File: src/rtl/tpc_pkg.sv
// Shared definitions for the ternary popcount accumulator.
// Widths derive from WIDTH/BEATS_W through the helper functions here.
package tpc_pkg;

    // Ceiling log2 for elaboration-time width derivation.
    function automatic int clog2(input int v);
        int r;
        r = 0;
        for (int i = 0; i < 31; i++) begin
            if ((1 << i) < v) r = i + 1;
        end
        return r;
    endfunction

    // Per-beat count width: enough to hold 0..width.
    function automatic int cnt_w(input int width);
        return clog2(width + 1);
    endfunction

    // Signed accumulator width: full frame of +width or -width per beat.
    function automatic int acc_w(input int width, input int beats_w);
        return cnt_w(width) + beats_w + 1;
    endfunction

    typedef enum logic [1:0] {
        ACC   = 2'd0,
        FLUSH = 2'd1,
        HOLD  = 2'd2
    } state_e;

endpackage

File: src/rtl/ternary_popcount_acc_popcount_tree.sv
// Exact popcount built as a recursive binary adder tree. Approximate
// variants can be swapped in later behind the same ports.
module popcount_tree
    import tpc_pkg::*;
#(
    parameter int WIDTH = 20
) (
    input  logic [WIDTH-1:0]        bits,
    output logic [cnt_w(WIDTH)-1:0] cnt
);

    generate
        if (WIDTH == 1) begin : g_leaf
            assign cnt = bits;
        end else begin : g_node
            localparam int WL = WIDTH / 2;
            localparam int WH = WIDTH - WL;
            localparam int CW = cnt_w(WIDTH);

            logic [cnt_w(WL)-1:0] lo_cnt;
            logic [cnt_w(WH)-1:0] hi_cnt;

            popcount_tree #(.WIDTH(WL)) u_lo (.bits(bits[WL-1:0]),     .cnt(lo_cnt));
            popcount_tree #(.WIDTH(WH)) u_hi (.bits(bits[WIDTH-1:WL]), .cnt(hi_cnt));

            assign cnt = CW'(lo_cnt) + CW'(hi_cnt);
        end
    endgenerate

endmodule

File: src/rtl/ternary_popcount_acc.sv
// Ternary neuron accumulator: sums popcount(pos) - popcount(neg) over a
// multi-beat frame, then reports the signed sum, a threshold fire bit and
// a sticky overflow flag. Stage 1 counts one beat, stage 2 accumulates,
// and a small FSM holds the result until downstream takes it.
module ternary_popcount_acc
    import tpc_pkg::*;
#(
    parameter int WIDTH   = 20,
    parameter int BEATS_W = 4,
    parameter int DROP    = 4
) (
    input  logic                                clk,
    input  logic                                rst,
    input  logic                                cfg_approx,
    input  logic [acc_w(WIDTH, BEATS_W)-1:0]    cfg_thresh,
    input  logic                                in_valid,
    output logic                                in_ready,
    input  logic [WIDTH-1:0]                    in_pos,
    input  logic [WIDTH-1:0]                    in_neg,
    input  logic                                in_last,
    output logic                                out_valid,
    input  logic                                out_ready,
    output logic [acc_w(WIDTH, BEATS_W)-1:0]    out_sum,
    output logic                                out_fire,
    output logic                                out_ovf
);

    localparam int CNT_W = cnt_w(WIDTH);
    localparam int ACC_W = acc_w(WIDTH, BEATS_W);
    localparam logic [BEATS_W-1:0] CNT_MAX = '1;

    state_e                    state;
    logic [BEATS_W-1:0]        beat_cnt;
    logic                      ovf;
    logic                      approx_q;
    logic signed [ACC_W-1:0]   thresh_q;
    logic signed [ACC_W-1:0]   acc;

    // vld_pipe[0]: stage-1 holds a beat; vld_pipe[1]: frame's last beat is in acc
    logic [1:0]                vld_pipe;
    logic signed [CNT_W:0]     s1_d;
    logic                      s1_last;
    logic                      s1_first;
    logic                      s1_skip;

    logic                      accept;
    logic                      res_take;
    logic                      first_beat;
    logic                      approx_eff;
    logic [WIDTH-1:0]          drop_mask;
    logic [WIDTH-1:0]          pos_m;
    logic [WIDTH-1:0]          neg_m;
    logic [CNT_W-1:0]          pos_cnt;
    logic [CNT_W-1:0]          neg_cnt;
    logic signed [CNT_W:0]     d_next;
    logic signed [ACC_W-1:0]   d_ext;

    assign accept     = in_valid & in_ready;
    assign res_take   = (state == HOLD) & out_ready;
    // Counter only returns to zero at result handshake, so zero means first beat.
    assign first_beat = (beat_cnt == '0);
    // First beat uses the live config; later beats use the latched copy.
    assign approx_eff = first_beat ? cfg_approx : approx_q;

    for (genvar i = 0; i < WIDTH; i++) begin : g_mask
        assign drop_mask[i] = (i >= DROP);
    end

    assign pos_m = approx_eff ? (in_pos & drop_mask) : in_pos;
    assign neg_m = approx_eff ? (in_neg & drop_mask) : in_neg;

    popcount_tree #(.WIDTH(WIDTH)) u_pc_pos (.bits(pos_m), .cnt(pos_cnt));
    popcount_tree #(.WIDTH(WIDTH)) u_pc_neg (.bits(neg_m), .cnt(neg_cnt));

    assign d_next = $signed({1'b0, pos_cnt}) - $signed({1'b0, neg_cnt});
    assign d_ext  = {{(ACC_W-CNT_W-1){s1_d[CNT_W]}}, s1_d};

    // Frame bookkeeping: beat counter, sticky overflow, per-frame config latch.
    always_ff @(posedge clk or posedge rst) begin
        if (rst) begin
            beat_cnt <= '0;
            ovf      <= 1'b0;
            approx_q <= 1'b0;
            thresh_q <= '0;
        end else if (res_take) begin
            beat_cnt <= '0;
            ovf      <= 1'b0;
        end else if (accept) begin
            if (first_beat) begin
                approx_q <= cfg_approx;
                thresh_q <= $signed(cfg_thresh);
            end
            if (!in_last) begin
                if (beat_cnt == CNT_MAX) ovf <= 1'b1;
                else                     beat_cnt <= beat_cnt + 1'b1;
            end
        end
    end

    // Stage 1: register the beat's signed count and its framing flags.
    always_ff @(posedge clk or posedge rst) begin
        if (rst) begin
            vld_pipe[0] <= 1'b0;
            s1_d        <= '0;
            s1_last     <= 1'b0;
            s1_first    <= 1'b0;
            s1_skip     <= 1'b0;
        end else begin
            vld_pipe[0] <= accept;
            if (accept) begin
                s1_d     <= d_next;
                s1_last  <= in_last;
                s1_first <= first_beat;
                s1_skip  <= ovf;        // beats past the frame limit are dropped
            end
        end
    end

    // Stage 2: accumulate, loading fresh on a frame's first beat.
    always_ff @(posedge clk or posedge rst) begin
        if (rst) begin
            acc         <= '0;
            vld_pipe[1] <= 1'b0;
        end else begin
            vld_pipe[1] <= vld_pipe[0] & s1_last;
            if (vld_pipe[0] && !s1_skip)
                acc <= s1_first ? d_ext : acc + d_ext;
            else if (res_take)
                acc <= '0;
        end
    end

    // Control FSM with registered handshake and result outputs.
    always_ff @(posedge clk or posedge rst) begin
        if (rst) begin
            state     <= ACC;
            in_ready  <= 1'b0;
            out_valid <= 1'b0;
            out_sum   <= '0;
            out_fire  <= 1'b0;
            out_ovf   <= 1'b0;
        end else begin
            case (state)
                ACC: begin
                    in_ready <= 1'b1;
                    if (accept && in_last) begin
                        state    <= FLUSH;
                        in_ready <= 1'b0;
                    end
                end
                FLUSH: begin
                    if (vld_pipe[1]) begin
                        state     <= HOLD;
                        out_valid <= 1'b1;
                        out_sum   <= acc;
                        out_fire  <= (acc >= thresh_q);
                        out_ovf   <= ovf;
                    end
                end
                HOLD: begin
                    if (out_ready) begin
                        state     <= ACC;
                        out_valid <= 1'b0;
                        in_ready  <= 1'b1;
                    end
                end
                default: begin
                    state    <= ACC;
                    in_ready <= 1'b0;
                end
            endcase
        end
    end

endmodule

File: config.mk
export PLATFORM = ihp-sg13g2
export DESIGN_NAME = ternary_popcount_acc
export DESIGN_NICKNAME = d
export VERILOG_FILES = /design/src/rtl/tpc_pkg.sv /design/src/rtl/ternary_popcount_acc_popcount_tree.sv /design/src/rtl/ternary_popcount_acc.sv
export SDC_FILE = /design/constraint.sdc
export NUM_CORES = 1
export LEC_CHECK = 0
export ABC_CLOCK_PERIOD_IN_PS = 2600
export BUFFER_PORTS_ARGS = -buffer_cell sg13g2_buf_4
export CORE_MARGIN = 20
export CORE_UTILIZATION = 35
export DETAILED_ROUTE_END_ITERATION = 8
export GPL_ROUTABILITY_DRIVEN = 1
export PLACE_DENSITY = 0.6
export SLEW_MARGIN = 10
export SYNTH_ARGS = -nofsm -noshare
export SYNTH_HDL_FRONTEND = slang
export SYNTH_HIERARCHICAL = 1
export SYNTH_SLANG_ARGS = --single-unit
File: constraint.sdc
create_clock -name clk -period 2.6 [get_ports clk]
set_input_delay 0.39 -clock clk [delete_from_list [all_inputs] [get_ports clk]]
set_output_delay 0.39 -clock clk [all_outputs]
set_load 0.05 [all_outputs]
# Word level (Yosys, flattened, before mapping)
# Cells that the tools add are included.
totals:
  input_bits: 56
  elab_cells: 113
  regBits: 53
  out_inout_bits: 14
classes:
  n_bitwise: 5
  mux: 24
  addsub: 41
  eq_ne: 8
  magnitude_cmp: 1
  reduce_logical: 17
ops:
  columns: ["cell", "count"]
  rows:
  - ["$add A1 B1 Y2", 16]
  - ["$mux W10", 3]
  - ["$add A2 B2 Y3", 8]
  - ["$mux W4", 6]
  - ["$add A1 B2 Y2", 8]
  - ["$add A3 B3 Y4", 4]
  - ["$reduce_and A3 Y1", 5]
  - ["$add A10 B6 Y10", 1]
  - ["$add A4 B4 Y5", 2]
  - ["$ge A10 B10 Y1", 1]
  - ["$mux W1", 9]
  - ["$ne A2 B2 Y1 const B", 4]
  - ["$reduce_bool A2 Y1", 4]
  - ["$mux W2", 3]
  - ["$pmux W2 S3", 1]
  - ["$reduce_and A2 Y1", 3]
  - ["$sub A5 B5 Y6", 1]
  - ["$add A4 B1 Y4 const B", 1]
  - ["$eq A4 B4 Y1 const B", 1]
  - ["$logic_not A4 Y1", 1]
  - ["$and A1 B1 Y1", 3]
  - ["$pmux W1 S3", 1]
  - ["$eq A2 B1 Y1 const B", 1]
  - ["$eq A2 B2 Y1 const B", 1]
  - ["6 further kinds", 8]

# Logic depth before layout (Yosys ltp)
# Gate-level depths: netlist of the first run.
logic_depth:
  word_depth: 9
  depth_mapped: 22
  depth_no_buf: 21

# Modules after synthesis
# Netlist of the first run, hierarchy kept.
by_module_without_submodules:
  columns: ["module", "cells_per_inst", "n_inst", "seq_area_each_um2", "area_each_um2"]
  rows:
  - ["ternary_popcount_acc", 349, 1, 2596.4, 5484.7]
  - ["popcount_tree (u_pc_neg.g_node.u_hi.g_node.u_hi ...)", 7, 8, 0.0, 74.4]
  - ["popcount_tree (u_pc_neg.g_node.u_hi ...)", 12, 4, 0.0, 132.5]
  - ["popcount_tree (u_pc_neg ...)", 21, 2, 0.0, 214.1]
  - ["popcount_tree (u_pc_neg.g_node.u_hi.g_node.u_hi.g_node.u_hi.g_node.u_hi ...)", 2, 16, 0.0, 23.6]
  - ["popcount_tree (u_pc_neg.g_node.u_hi.g_node.u_hi.g_node.u_hi ...)", 3, 8, 0.0, 39.9]
  - ["popcount_tree (u_pc_neg.g_node.u_hi.g_node.u_hi.g_node.u_hi.g_node.u_hi.g_node.u_hi ...)", 1, 40, 0.0, 7.3]

# Worst setup path before layout of the first run
# Ideal clock, no wire load.
synth_timing:
  path_type: "register to register"
  from: "register beat_cnt[2]"
  to: "register s1_d[4]"
  stages_incl_launch_ff: 20
  arrival_ns: 2.596
  setup_slack_ns: -0.116
  cell_sequence: "dfrbpq_1 > nor4_1 > nor2b_1 > a21oi_1 > and2_1 > buf_1 > xor2_1 > nand2_2 > xnor2_1 > xor2_1 > xnor2_1 > xor2_1 > xnor2_1 > xor2_1 > xnor2_1 > a21oi_1 > o21ai_1 > nand3_1 > mux2_1 > nand2_1"
synth_between:
  elab_chain_len: 9
  word_cells_on_any_way: 17
  classes_between: "13 x add/sub; 3 x mux; 1 x reduce/logical"
synth_rtl:
  columns: ["element", "line_no", "source"]
  rows:
  - ["start: declaration", "ternary_popcount_acc.sv:33", "logic [BEATS_W-1:0] beat_cnt;"]
  - ["start signal: assignment", "ternary_popcount_acc.sv:95", "else beat_cnt <= beat_cnt + 1'b1;"]
  - ["$logic_not A4 Y1", "ternary_popcount_acc.sv:61", "assign first_beat = (beat_cnt == '0);"]
  - ["$mux W1", null, null]
  - ["$mux W4", "ternary_popcount_acc.sv:69", "assign pos_m = approx_eff ? (in_pos & drop_mask) : in_pos;"]
  - ["named net pos_m[3]", "ternary_popcount_acc.sv:51", "logic [WIDTH-1:0] pos_m;"]
  - ["$add A1 B1 Y2", "ternary_popcount_acc_popcount_tree.sv:26", "assign cnt = CW'(lo_cnt) + CW'(hi_cnt);"]
  - ["named net u_pc_pos.g_node.u_lo.g_node.u_lo.g_node.u_hi.g_node.hi_cnt[0]", "ternary_popcount_acc_popcount_tree.sv:21", "logic [cnt_w(WH)-1:0] hi_cnt;"]
  - ["$add A1 B2 Y2", "ternary_popcount_acc_popcount_tree.sv:26", null]
  - ["named net u_pc_pos.g_node.u_lo.g_node.u_lo.g_node.hi_cnt[1]", "ternary_popcount_acc_popcount_tree.sv:21", null]
  - ["$add A2 B2 Y3", "ternary_popcount_acc_popcount_tree.sv:26", null]
  - ["named net u_pc_pos.g_node.u_lo.g_node.lo_cnt[1]", "ternary_popcount_acc_popcount_tree.sv:20", "logic [cnt_w(WL)-1:0] lo_cnt;"]
  - ["$add A3 B3 Y4", "ternary_popcount_acc_popcount_tree.sv:26", null]
  - ["named net u_pc_pos.g_node.lo_cnt[1]", "ternary_popcount_acc_popcount_tree.sv:20", null]
  - ["$add A4 B4 Y5", "ternary_popcount_acc_popcount_tree.sv:26", null]
  - ["named net pos_cnt[1]", "ternary_popcount_acc.sv:53", "logic [CNT_W-1:0] pos_cnt;"]
  - ["$sub A5 B5 Y6", "ternary_popcount_acc.sv:75", "assign d_next = $signed({1'b0, pos_cnt}) - $signed({1'b0, neg_cnt});"]
  - ["end signal: assignment", "ternary_popcount_acc.sv:111", "s1_d <= d_next;"]
  - ["end: declaration", "ternary_popcount_acc.sv:41", "logic signed [CNT_W:0] s1_d;"]
# The timed path passes the listed nets, and every way through them passes these cells.
# A chain may end at the register's enable or synchronous reset.

# Final worst setup path of the first run
layout_timing:
  from: "register beat_cnt[1]"
  to: "register s1_d[4]"
# The elaborated chain is that of the path after synthesis.

==> flow_results.org, run 1 <==
** Yosys
- Each instance of the synthesized netlist takes up on average 13.6 sq um.
- Summing the areas of all compound-gate instances in the mapped netlist gives between 10% and 20% of the synthesized area.
- Combinational family with the most area after synthesis :: simple AND/OR/NAND/NOR gates
- Counting every net in the synthesized netlist gives about 650.
- Mux contribution to synthesized area :: 4.79%
- By area the synthesized netlist is led by dfrbpq_1 32%, xor2_1 9.8%, xnor2_1 6.9%.
- Count of cell types in the netlist :: 30
- The cell area that synthesis handed to floorplanning was approximately 8000 sq um.
- Parity-gate share of the synthesized area counting xor and xnor cells :: ~17%
- Register bit count reported by yosys :: 53
- Yosys printed roughly 80 warnings.
- The synthesized design devotes to its leading area cell type 32.4% of total area.
- Library cell with the largest summed area after synthesis :: dfrbpq_1
- Proportion of synthesized chip area in sequential cells :: 32.4%
- Instance count of the mapped netlist :: 591
- Of the total synthesized cell area, the portion taken by AND, OR, NAND and NOR gates is around a quarter.

** Placement
- # port buffers :: between 60 and 70
- Weighted congestion at the end of routability-driven global placement :: about 0.55
- Detailed placement HPWL :: roughly 12,000 um

** Critical path
- The worst register-to-register path ends at s1_d[4].
- STA classifies the critical path endpoint as a register.
- Worst-case register-to-register setup slack :: -20 ps
- Data required time at the worst endpoint :: between 2000 and 3000 ps
- On the critical path, the stage with the largest delay is an instance of a221oi_1.
- Largest fanout on the critical path :: 4
- Kind of start point of the critical path :: register
- Critical path type :: reg2reg
- STA puts the critical path data arrival time at 2680 ps.
- In this run the critical register-to-register path is launched from beat_cnt[1].
- The number of buffers and inverters on the critical path is 1.
- CP most frequent cell :: xnor2_1
- Cell type group with the largest total delay on the critical path :: simple AND/OR/NAND/NOR gates
- The worst register-to-register path has a depth of 19.
- Critical path's largest stage delay :: approximately 240 ps
- Critical Path, Cell by Cell :: nor4_2, nor2b_1, a21oi_2, and2_1, xor2_1, nand2_2, xnor2_1, xor2_1, xnor2_1, o21ai_1, xnor2_1, inv_1, a221oi_1, nor2_1, xnor2_1, nand2b_1, nand3_1, mux2_1, nand2_1

** Floorplanning
- I/O Pins :: 70
- The flow inserted 0 tap cells.
- The floorplan step defined a core boundary enclosing 22,300 sq um.
- Effective utilization at floorplan :: about 36%
- Number of rows created at floorplan :: 39
- The die is ~190 um tall.
- Area of the die :: 36,600 sq um
- Measured along the x axis, the die boundary spans about 190 um.

** Timing
- Hold Worst Slack :: 276 ps
- Setup repair after global routing could not meet its margin everywhere.
- In the finished design, the share of the clock period the worst path needs comes to 101%.
- Slew at the pin closest to its max-slew limit :: 498 ps
- Measured against its own limit, the worst slew margin works out to 80.2%.
- Number of max-fanout violations in the final report :: 0
- For the finished layout, the period the worst path requires is about 2600 ps.
- Layout Skew :: 2.55 ps
- Worst setup margin :: -22.0 ps
- Timing-limited maximum frequency :: between 0.3 and 0.4 GHz
- Final number of max-transition violations :: 0
- Final setup violation count :: 1
- Final TNS setup :: -22.0 ps
- Final-report hold violation count :: 0

** Drt
- Dividing the detail-routed wire length by the instance count gives around 21 um.
- Number of nets still failing antenna checks after routing :: 0
- DRT Pass-1 Iters :: 4
- After the first detailed-routing iteration, the DRC count stood at between 100 and 150.
- Via count normalized by instance count :: between 5 and 6
- The final route contains approximately 3,900 vias.
- After detailed routing, the number of remaining DRC violations is 0.
- Routed wire length :: roughly 14,000 um

** CTS
- Level count of the clock H-tree :: 3
- TritonCTS built the clock tree.
- Source-to-sink clock delay at the later pin of the worst-skew pair :: 170 ps
- Clock edge transition at the registers on the reported setup and hold paths :: around 30 ps
- Number of clock buffers inserted by TritonCTS :: 9
- The clock passes through at most 2 buffers.
- Clock tree synthesis selected as its root buffer the cell buf_8.
- For this design, the sink count on the clock tree is between 50 and 60.

** Finish
- Of the cells placed in the final design, the portion with a size suffix greater than 1 is 14.9%.
- Cells fill roughly two fifths of the core in the end.
- Area grow syn2layout :: 14.7%
- Number of diodes added for antenna fixing :: 0
- Net count, final :: around 720

** Worst hold path
- Hold Path Origin :: s1_last
- Min-Delay Path Class :: reg2reg
- Along the worst hold path, the cell count comes to 1.
- For hold timing, the worst endpoint is vld_pipe[1].

** Global routing
- Global routing consumed, over all layers together, under 10% of the routing resources.
- The via count of the first global-routing pass is 4,062.
- Overflow left after global routing :: 0
- Global-route wire length before repair :: approximately 23,000 um
- Pin count of the biggest net entering global routing :: 9
- Antenna violations before repair :: 0

** Run
- Count of maximum capacitance violations :: 0

** Run status
- Status :: complete, but fails checks
- Violations in the final reports :: negative setup slack
cells in the mapped netlist (all sizes together):
| cell | n |
|---|---|
| nand4 | 5 |
| buf | 56 |
| nor2b | 11 |
| a21oi | 28 |
| a21o | 13 |
| and3 | 6 |
| a22oi | 7 |
| nand3 | 15 |
| or2 | 4 |
| mux2 | 21 |
| xnor2 | 38 |
| dfrbpq | 53 |
| and2 | 33 |
| inv | 26 |
| a221oi | 14 |
| nor2 | 35 |
| nand3b | 2 |
| o21ai | 53 |
| nand2 | 79 |
| nor4 | 6 |
| nand2b | 20 |
| xor2 | 54 |
| or3 | 3 |
| nor3 | 9 |
worst register-to-register path, stage by stage (launching register included):
cell and delay (ps):
dfrbpq_2 190, nor4_2 170, nor2b_1 70, a21oi_2 120, and2_1 130, xor2_1 160
nand2_2 70, xnor2_1 120, xor2_1 120, xnor2_1 140, o21ai_1 160, xnor2_1 130
inv_1 70, a221oi_1 240, nor2_1 90, xnor2_1 110, nand2b_1 110, nand3_1 120
mux2_1 160, nand2_1 40
cell families after synthesis:
kind of cell | Yosys count
DFF | 53
xor gates and xnor gates | 92
and+or+nand+nor | 228
muxes | 21
buffers and inverters | 82
AOI/OAI and AO/OA | 115
worst max-delay path by stage:
stage	from	end	slack, ps	cells past startpoint
floorplan	beat_cnt[2]	s1_d[4]	20	19
global placement	cfg_approx	s1_d[4]	40	17
detailed placement	cfg_approx	s1_d[4]	-60	17
CTS	beat_cnt[1]	s1_d[4]	-20	19
global route	beat_cnt[1]	s1_d[3]	-310	19
finish	beat_cnt[1]	s1_d[4]	-20	19
placed cells by master (no fill, tap or decap), types with 5 or more instances in the layout:
cell	netlist	final
a21o_1	13	13
a21oi_1	28	25
a221oi_1	14	14
a22oi_1	7	7
and2_1	33	33
and3_1	6	6
buf_1	52	46
buf_4	1	69
buf_8	1	9
dfrbpq_1	53	50
inv_1	26	29
mux2_1	19	19
nand2_1	71	71
nand2_2	8	8
nand2b_1	20	20
nand3_1	15	15
nand4_1	5	5
nor2_1	35	35
nor2b_1	11	11
nor3_1	9	9
nor4_1	6	5
o21ai_1	53	53
xnor2_1	38	38
xor2_1	54	54
registers in the layout (all words and copies together) (netlist names), 2 cells and up:
register and count:
out_sum 10, acc 10, thresh_q 10, s1_d 6, beat_cnt 4, state 2
vld_pipe 2
metal layers:
metal	wire length, um	track usage [%]	up-vias
Metal4	338	0.0369	0
Metal1	-	-	2132
Metal5	0	0	-
Metal3	6480	8.95	63
Metal2	7110	12.4	1717
metrics by stage:
step | instances | cell area (sq um) | setup slack (ps)
global placement | 643 | 8890 | 41.0
finish | 664 | 9210 | -22.0
detailed placement | 643 | 8890 | -61.1
global route | 664 | 9210 | -309
CTS | 661 | 9170 | -15.0
floorplan | 591 | 8040 | 18.3
area by class of cell:
type | count | area, sq um
fill | 1427 | 13100
multi-input combinational | 456 | 4880
sequential | 53 | 2600
timing repair buffer | 117 | 1350
clock buffer | 9 | 212
inverter | 26 | 142
clock inverter | 3 | 16.3
what timing repair did:
item / in CTS / in global routing
endpoints found under the setup margin: 3 / 5
setup buffers: 6 / 4
gates resized for setup: 1 / 5
hold buffers: 0 / 0
gates cloned: 0 / 0
pin swaps: 9 / 4
Power of run 1 is left out: the tool's default activity adds up to more than one toggle a clock period on the data nets, which glitch-free logic cannot reach.
==> inputs of run 2 (changes only) <==
--- a/config.mk
+++ b/config.mk
@@ -6,7 +6,7 @@
 export NUM_CORES = 1
 export LEC_CHECK = 0
 export ABC_CLOCK_PERIOD_IN_PS = 2600
-export BUFFER_PORTS_ARGS = -buffer_cell sg13g2_buf_4
+export BUFFER_PORTS_ARGS = -buffer_cell sg13g2_buf_2
 export CORE_MARGIN = 20
 export CORE_UTILIZATION = 35
 export DETAILED_ROUTE_END_ITERATION = 8
==> constraint.sdc (replaced) <==
create_clock -name clk -period 2.6 [get_ports clk]
set_input_delay 0.13 -clock clk [delete_from_list [all_inputs] [get_ports clk]]
set_output_delay 0.13 -clock clk [all_outputs]
set_load 0.05 [all_outputs]
==> flow_results.org, run 2 (synthesis results as in run 1) <==
** Timing
- Final-report hold violation count :: 0
- Static timing analysis puts the maximum clock frequency at 0.369 GHz.
- Final setup violation count :: 3
- Layout Skew :: between 4 and 5 ps
- Period utilisation layout :: 104%
- Final critical delay including setup and external delays :: roughly 2700 ps
- After routing, the total negative slack on setup checks comes to -249 ps.
- Final number of max-transition violations :: 0
- Number of max-fanout violations in the final report :: 0
- Unrepaired setup endpoints after global routing :: yes
- The worst pin sits at a relative slew slack of a little under nine tenths.
- Worst setup margin :: -109 ps
- Slew at the pin closest to its max-slew limit :: approximately 360 ps

** Finish
- In the final layout, the share of cells above drive strength 1 is between 10% and 20%.
- Fill cell instance count of the final layout :: between 1,000 and 1,500
- Largest registers :: acc: 10 flops, out_sum: 10 flops, thresh_q: 10 flops
- Most used cells in the layout excluding fill and tap cells :: 74 x buf_2, 71 x nand2_1, 54 x xor2_1
- Number of diodes added for antenna fixing :: 0
- The library cell used most frequently in the layout, excluding fill and tap cells, is buf_2.
- Area grow syn2layout :: 10.2%
- Net count, final :: between 700 and 800

** Floorplanning
- The die covers roughly 37,000 sq um.
- Well Taps :: 0
- Die Y-Extent :: ~190 um
- The initialized floorplan defines 39 standard-cell rows.
- For this configuration, the core starts out at a cell density of a little over a third.
- I/O Pins :: 70
- The die is between 150 and 200 um wide.
- The core region is 22,300 sq um.

** Critical path
- Worst-case register-to-register setup slack :: -110 ps
- Largest fanout on the critical path :: 5
- CP arrival :: approximately 2800 ps
- CP Capture Type :: register
- STA puts the critical path data required time at about 2700 ps.
- The critical path ends at s1_d[4].
- The critical path in this run is classified as reg2reg.
- The worst setup path is launched from a register.
- Destination of the worst register-to-register timing path :: s1_d[4]
- Measured in cells, the most critical reg-to-reg path has a length of 19.
- Tracing the worst setup path back leads to its startpoint at beat_cnt[1].
- R2R Path Start :: beat_cnt[1]

** Global routing
- Vias in the first global route :: ~4,000
- Pin count of the biggest net entering global routing :: 9
- Summed over all layers, the global routing overflow is 0.
- Antenna violations before repair :: 0
- Global routing used ~5.3% of the available tracks across all layers.
- The first global-routing pass estimated 23,400 um of wire.

** Drt
- Routed wire length :: between 10,000 and 15,000 um
- Via count normalized by instance count :: between 5 and 6
- For this block, the initial DRC count from the detailed router was between 100 and 150.
- Metal2 wire length :: approximately 7500 um
- Via count :: 3,951
- DRT Pass-1 Iters :: 4
- Number of remaining DRC errors :: 0
- Metal4 layer wire length in the routed design :: about 270 um
- Detailed-routed wire length on Metal3 :: around 6400 um
- Number of nets still failing antenna checks after routing :: 0
- Dividing the detail-routed wire length by the instance count gives between 20 and 25 um.

** CTS
- TritonCTS built the clock tree.
- Clock edge transition at the registers on the reported setup and hold paths :: 30 ps
- Level count of the clock H-tree :: 3
- Number of hold buffers added after CTS :: 0
- In this run, CTS created clock tree buffers numbering 9.
- Source-to-sink clock delay at the later pin of the worst-skew pair :: approximately 180 ps
- Buffer levels on the longest clock path :: 2
- The cell sitting at the root of the clock tree is a buf_8.
- Num Clock Sinks :: 53

** Worst hold path
- Min-Delay Path Class :: in2reg
- In this run the most critical hold path is launched from cfg_thresh[8].

** Run
- Count of maximum capacitance violations :: 0

** Placement
- Routability-driven placement finished with a final weighted congestion of between 0.5 and 0.6.
- Worst slack after detailed placement :: -156 ps
- Detailed placement HPWL :: ~12,000 um
- # port buffers :: 69

** Run status
- Violations in the final reports :: negative setup slack
- The run finished, with violations left.
run 2: changes by cell type in the layout (fill, tap and decap cells not counted):
cell / previous run / this run
buf_2: 2 / 74
buf_1: 46 / 44
buf_4: 69 / 0
run 2: worst max-delay path, stage by stage (launching register included):
cell      delay, ps
dfrbpq_2        180
nor4_2          180
nor2b_1          70
a21oi_2         130
and2_1          140
xor2_1          140
buf_1           100
xor2_1          130
nand2_1         110
xnor2_1         140
xor2_1          150
xnor2_1         150
xor2_1          150
xnor2_1         150
buf_1           110
a21oi_2          70
o21ai_1         150
nand3_1         130
mux2_1          160
nand2_1          40
run 2: worst min-delay path by stage:
stage,end,slack [ps],cells past startpoint
after floorplan,in_ready,210,1
after global placement,out_sum[3],270,2
after detailed placement,vld_pipe[1],270,1
after CTS,thresh_q[3],130,2
after global routing,thresh_q[2],130,2
final,thresh_q[8],150,2
run 2: area by class of cell:
class | instances | area (sq um) | area share, %
clock buffer | 9 | 212 | 2.40
clock inverter | 3 | 16.3 | 0.185
inverter | 26 | 142 | 1.60
timing repair buffer | 118 | 991 | 11.2
sequential | 53 | 2600 | 29.4
multi-input combinational | 456 | 4880 | 55.2
run 2: metrics by stage:
step	std cells	utilization, %	hold slack, ps	area (sq um)
2_1_floorplan	591	-	213	8040
5_1_grt	665	39.7	130	8840
3_3_place_gp	638	38.1	273	8480
6_report	665	39.7	148	8840
4_1_cts	656	39.3	134	8760
3_5_place_dp	638	38.1	272	8480
run 2: per-layer routing:
metal   up-vias  track usage (%)  share of wire, %
Metal2     1764             13.0                53
Metal5        -                0                 0
Metal3       62             8.70                45
Metal4        0            0.148               1.9
Metal1     2125                -                 -
run 2: what timing repair did:
item | CTS | global route
gates resized for setup | 2 | 5
endpoints found under the setup margin | 3 | 5
pin swaps | 15 | 13
setup buffers | 6 | 9
Power of run 2 is left out for the same reason.
==> inputs of run 3 (changes only) <==
--- a/config.mk
+++ b/config.mk
@@ -6,14 +6,14 @@
 export NUM_CORES = 1
 export LEC_CHECK = 0
 export ABC_CLOCK_PERIOD_IN_PS = 2600
-export BUFFER_PORTS_ARGS = -buffer_cell sg13g2_buf_2
 export CORE_MARGIN = 20
 export CORE_UTILIZATION = 35
 export DETAILED_ROUTE_END_ITERATION = 8
+export DONT_BUFFER_PORTS = 1
 export GPL_ROUTABILITY_DRIVEN = 1
-export PLACE_DENSITY = 0.6
+export HOLD_SLACK_MARGIN = 0.05
+export PLACE_DENSITY = 0.56
 export SLEW_MARGIN = 10
 export SYNTH_ARGS = -nofsm -noshare
 export SYNTH_HDL_FRONTEND = slang
-export SYNTH_HIERARCHICAL = 1
 export SYNTH_SLANG_ARGS = --single-unit
==> flow_results.org, run 3 <==
** Yosys
- Library cell with the largest summed area after synthesis :: dfrbpq_1
- The commonest cells after synthesis are 74 x nand2_1, 74 x o21ai_1, 55 x xnor2_1.
- After synthesis, the cell types taking the most area are dfrbpq_1 30%, xnor2_1 9.1%, o21ai_1 7.7%.
- Share of the synthesized area in the top cell type :: between 20 and 30%
- For this run, the number of Yosys warnings is 1.
- The number of different library cells used by synthesis comes to 38.
- Dominant synthesized flop cell :: dfrbpq_1
- The cell count after synthesis came out at ~640.
- For this run, the register share of the synthesized area comes to a little under 30%.
- After synthesis, the mean cell area works out to between 10 and 15 sq um.
- The number of nets in the synthesized netlist is 700.
- Post-synthesis instance area :: 8760 sq um
- In this run, synthesis produced a sequential element count of between 50 and 60.

** Critical path
- R2R Path Start :: beat_cnt[1]
- CP Capture Type :: register
- In this run the critical register-to-register path is captured at s1_d[4].
- The number of cells on the worst reg-to-reg path is 17.
- Worst-case register-to-register setup slack :: -230 ps
- CP arrival :: 2890 ps
- Kind of start point of the critical path :: register
- Largest fanout on the critical path :: 4
- Critical path type :: reg2reg
- For the worst setup path, the data required time is approximately 2700 ps.

** Worst hold path
- The worst hold path terminates at state[0].
- The startpoint identified for the worst hold timing path is in_last.
- Number of stages on the worst hold path :: 2
- Min-Delay Path Class :: in2reg

** Drt
- First-iteration detailed-routing DRC count :: around 270
- Number of nets still failing antenna checks after routing :: 0
- Via count :: around 4,600
- Metal2 wire length :: roughly 9600 um
- DR WL/cell :: roughly 22 um
- After detailed routing, the total wire length is approximately 17,000 um.
- Via count normalized by instance count :: between 6 and 7
- Metal4 layer wire length in the routed design :: roughly 500 um
- For this run, design rule violations remaining after detail routing come to 0.
- DRT Pass-1 Iters :: 4
- Wire segments on Metal3 add up to approximately 6800 um in the final route.

** Timing
- Relative slew slack :: between 80% and 90%
- Period utilisation layout :: 109%
- Final number of max-transition violations :: 0
- The final hold violation count came to 0.
- Setup violations remaining at the end of the flow were counted as 4.
- Timing-limited maximum frequency :: about 0.35 GHz
- Setup repair after global routing could not meet its margin everywhere.
- Slew at the pin closest to its max-slew limit :: 318 ps
- The max-fanout violation count is 0.
- Clock skew on the completed layout was measured at between 1.5 and 2 ps.
- Final critical delay including setup and external delays :: between 2000 and 3000 ps
- Worst setup margin :: -229 ps

** Finish
- The final layout contains roughly 820 nets.
- Counting the fill cells in the layout gives about 1,600.
- Cells with a size suffix above 1 make up between 6 and 7% of the layout.
- Area grow syn2layout :: 11.8%
- The number of antenna diodes in the final layout is 0.
- The largest registers in the layout are acc: 10 flops, out_sum: 10 flops, thresh_q: 10 flops.
- In the layout the commonest cells are 122 x buf_1, 74 x o21ai_1, 71 x nand2_1.
- For this run, the number of standard cells in the final layout without fillers is 760.
- Footprint of the flip-flops and latches :: 2600 sq um
- In the final layout, the multi-input gates occupy between 5000 and 6000 sq um.
- Most common cell after layout, fill and taps aside :: buf_1

** Placement
- Number of instances in the placed design :: a little over 700
- Detailed placement ended at an HPWL of around 14,000 um.
- Worst slack after detailed placement :: -216 ps
- At the end of routability-driven placement, the weighted congestion stood at slightly above 0.5.
- # port buffers :: 0

** Global routing
- Antenna violations before repair :: 0
- Global routing finished with a remaining overflow of 0.
- In the global route stage, overall resource usage came out at under 10%.
- Vias in the first global route :: between 4,000 and 5,000
- Entering global routing, the biggest net connects 13 pins.
- Global-route wire length before repair :: between 20,000 and 30,000 um

** Floorplanning
- Well Taps :: 0
- After floorplanning, the core was sized to cover roughly 24,000 sq um.
- The initial utilization of the core area, before any placement, comes to between 30% and 40%.
- Die width :: between 150 and 200 um
- From bottom edge to top edge, the die measures between 150 and 200 um.
- I/O Pins :: 70
- The die covers 39,300 sq um.
- Number of rows created at floorplan :: approximately 40

** CTS
- Level count of the clock H-tree :: 3
- CTS tree :: done
- Counting along the longest clock path gives a buffer depth of 2.
- Counting the buffers created by CTS gives 9.
- Clock edge transition at the registers on the reported setup and hold paths :: roughly 30 ps
- Root buffer cell :: buf_8
- CTS saw 53 sinks.
- Source-to-sink clock delay at the later pin of the worst-skew pair :: 170 ps

** Run
- Max-cap violations in this run came to 0.

** Run status
- Violations in the final reports :: negative setup slack
- Status :: complete, but fails checks
run 3: critical path, stage by stage (launching register included):
cell,delay [ps]
dfrbpq_2,190
nor4_2,180
buf_2,150
mux2_2,220
xnor2_1,170
mux2_1,210
a221oi_1,110
nor4_2,190
xnor2_1,130
xnor2_1,120
xnor2_1,160
a21o_2,150
a22oi_1,120
buf_2,140
or4_1,210
mux2_1,130
a21oi_2,70
or2_1,90
run 3: kinds of logic after synthesis:
kind of cell              after synthesis  synth area share (%)
buffers and inverters                  65                  5.76
xor gates and xnor gates               71                  11.8
DFF                                    53                  29.6
AOI/OAI and AO/OA                     163                  19.2
muxes                                  36                  7.58
and+or+nand+nor                       256                  26.1
run 3: how the worst max path moves through the flow:
stage,cells after the start,slack [ps],to,startpoint
6_report,17,-230,s1_d[4],beat_cnt[1]
5_1_grt,19,-410,s1_d[5],beat_cnt[1]
3_5_place_dp,17,-220,s1_d[5],beat_cnt[3]
4_1_cts,19,-150,s1_d[4],beat_cnt[2]
3_3_place_gp,17,-90,s1_d[5],beat_cnt[3]
2_1_floorplan,18,-230,s1_d[5],beat_cnt[3]
run 3: layer usage:
layer | share of wire, % | track usage, %
Metal3 | 40 | 8.30
Metal2 | 57 | 15.6
Metal4 | 2.9 | 0.171
Metal5 | 0.23 | 0
run 3: layout make-up:
| cell class | instances | share of cell area [%] |
|---|---|---|
| Clock buffer | 9 | 2.17 |
| Clock inverter | 3 | 0.167 |
| Inverter | 32 | 1.78 |
| Multi-Input combinational cell | 526 | 58.2 |
| Sequential cell | 53 | 26.6 |
| Timing Repair Buffer | 137 | 11.1 |
run 3: per-stage QoR:
stage / instance area (sq um) / util [%] / hold WS [ps] / TNS [ps]
2_1_floorplan: 8760 / - / 213 / -833
3_5_place_dp: 9160 / 37.4 / 225 / -763
6_report: 9790 / 40.0 / 82.2 / -772
3_3_place_gp: 9160 / 37.4 / 222 / -289
4_1_cts: 9670 / 39.5 / 71.6 / -697
5_1_grt: 9790 / 40.0 / 68.1 / -1630
run 3: repair_timing:
item	4_1_cts	5_1_grt
gates resized for setup	5	12
setup endpoints to repair	4	16
hold buffers	1	0
hold endpoints to repair	1	0
pin swaps	13	31
setup buffers	33	17
Power of run 3 is left out for the same reason.
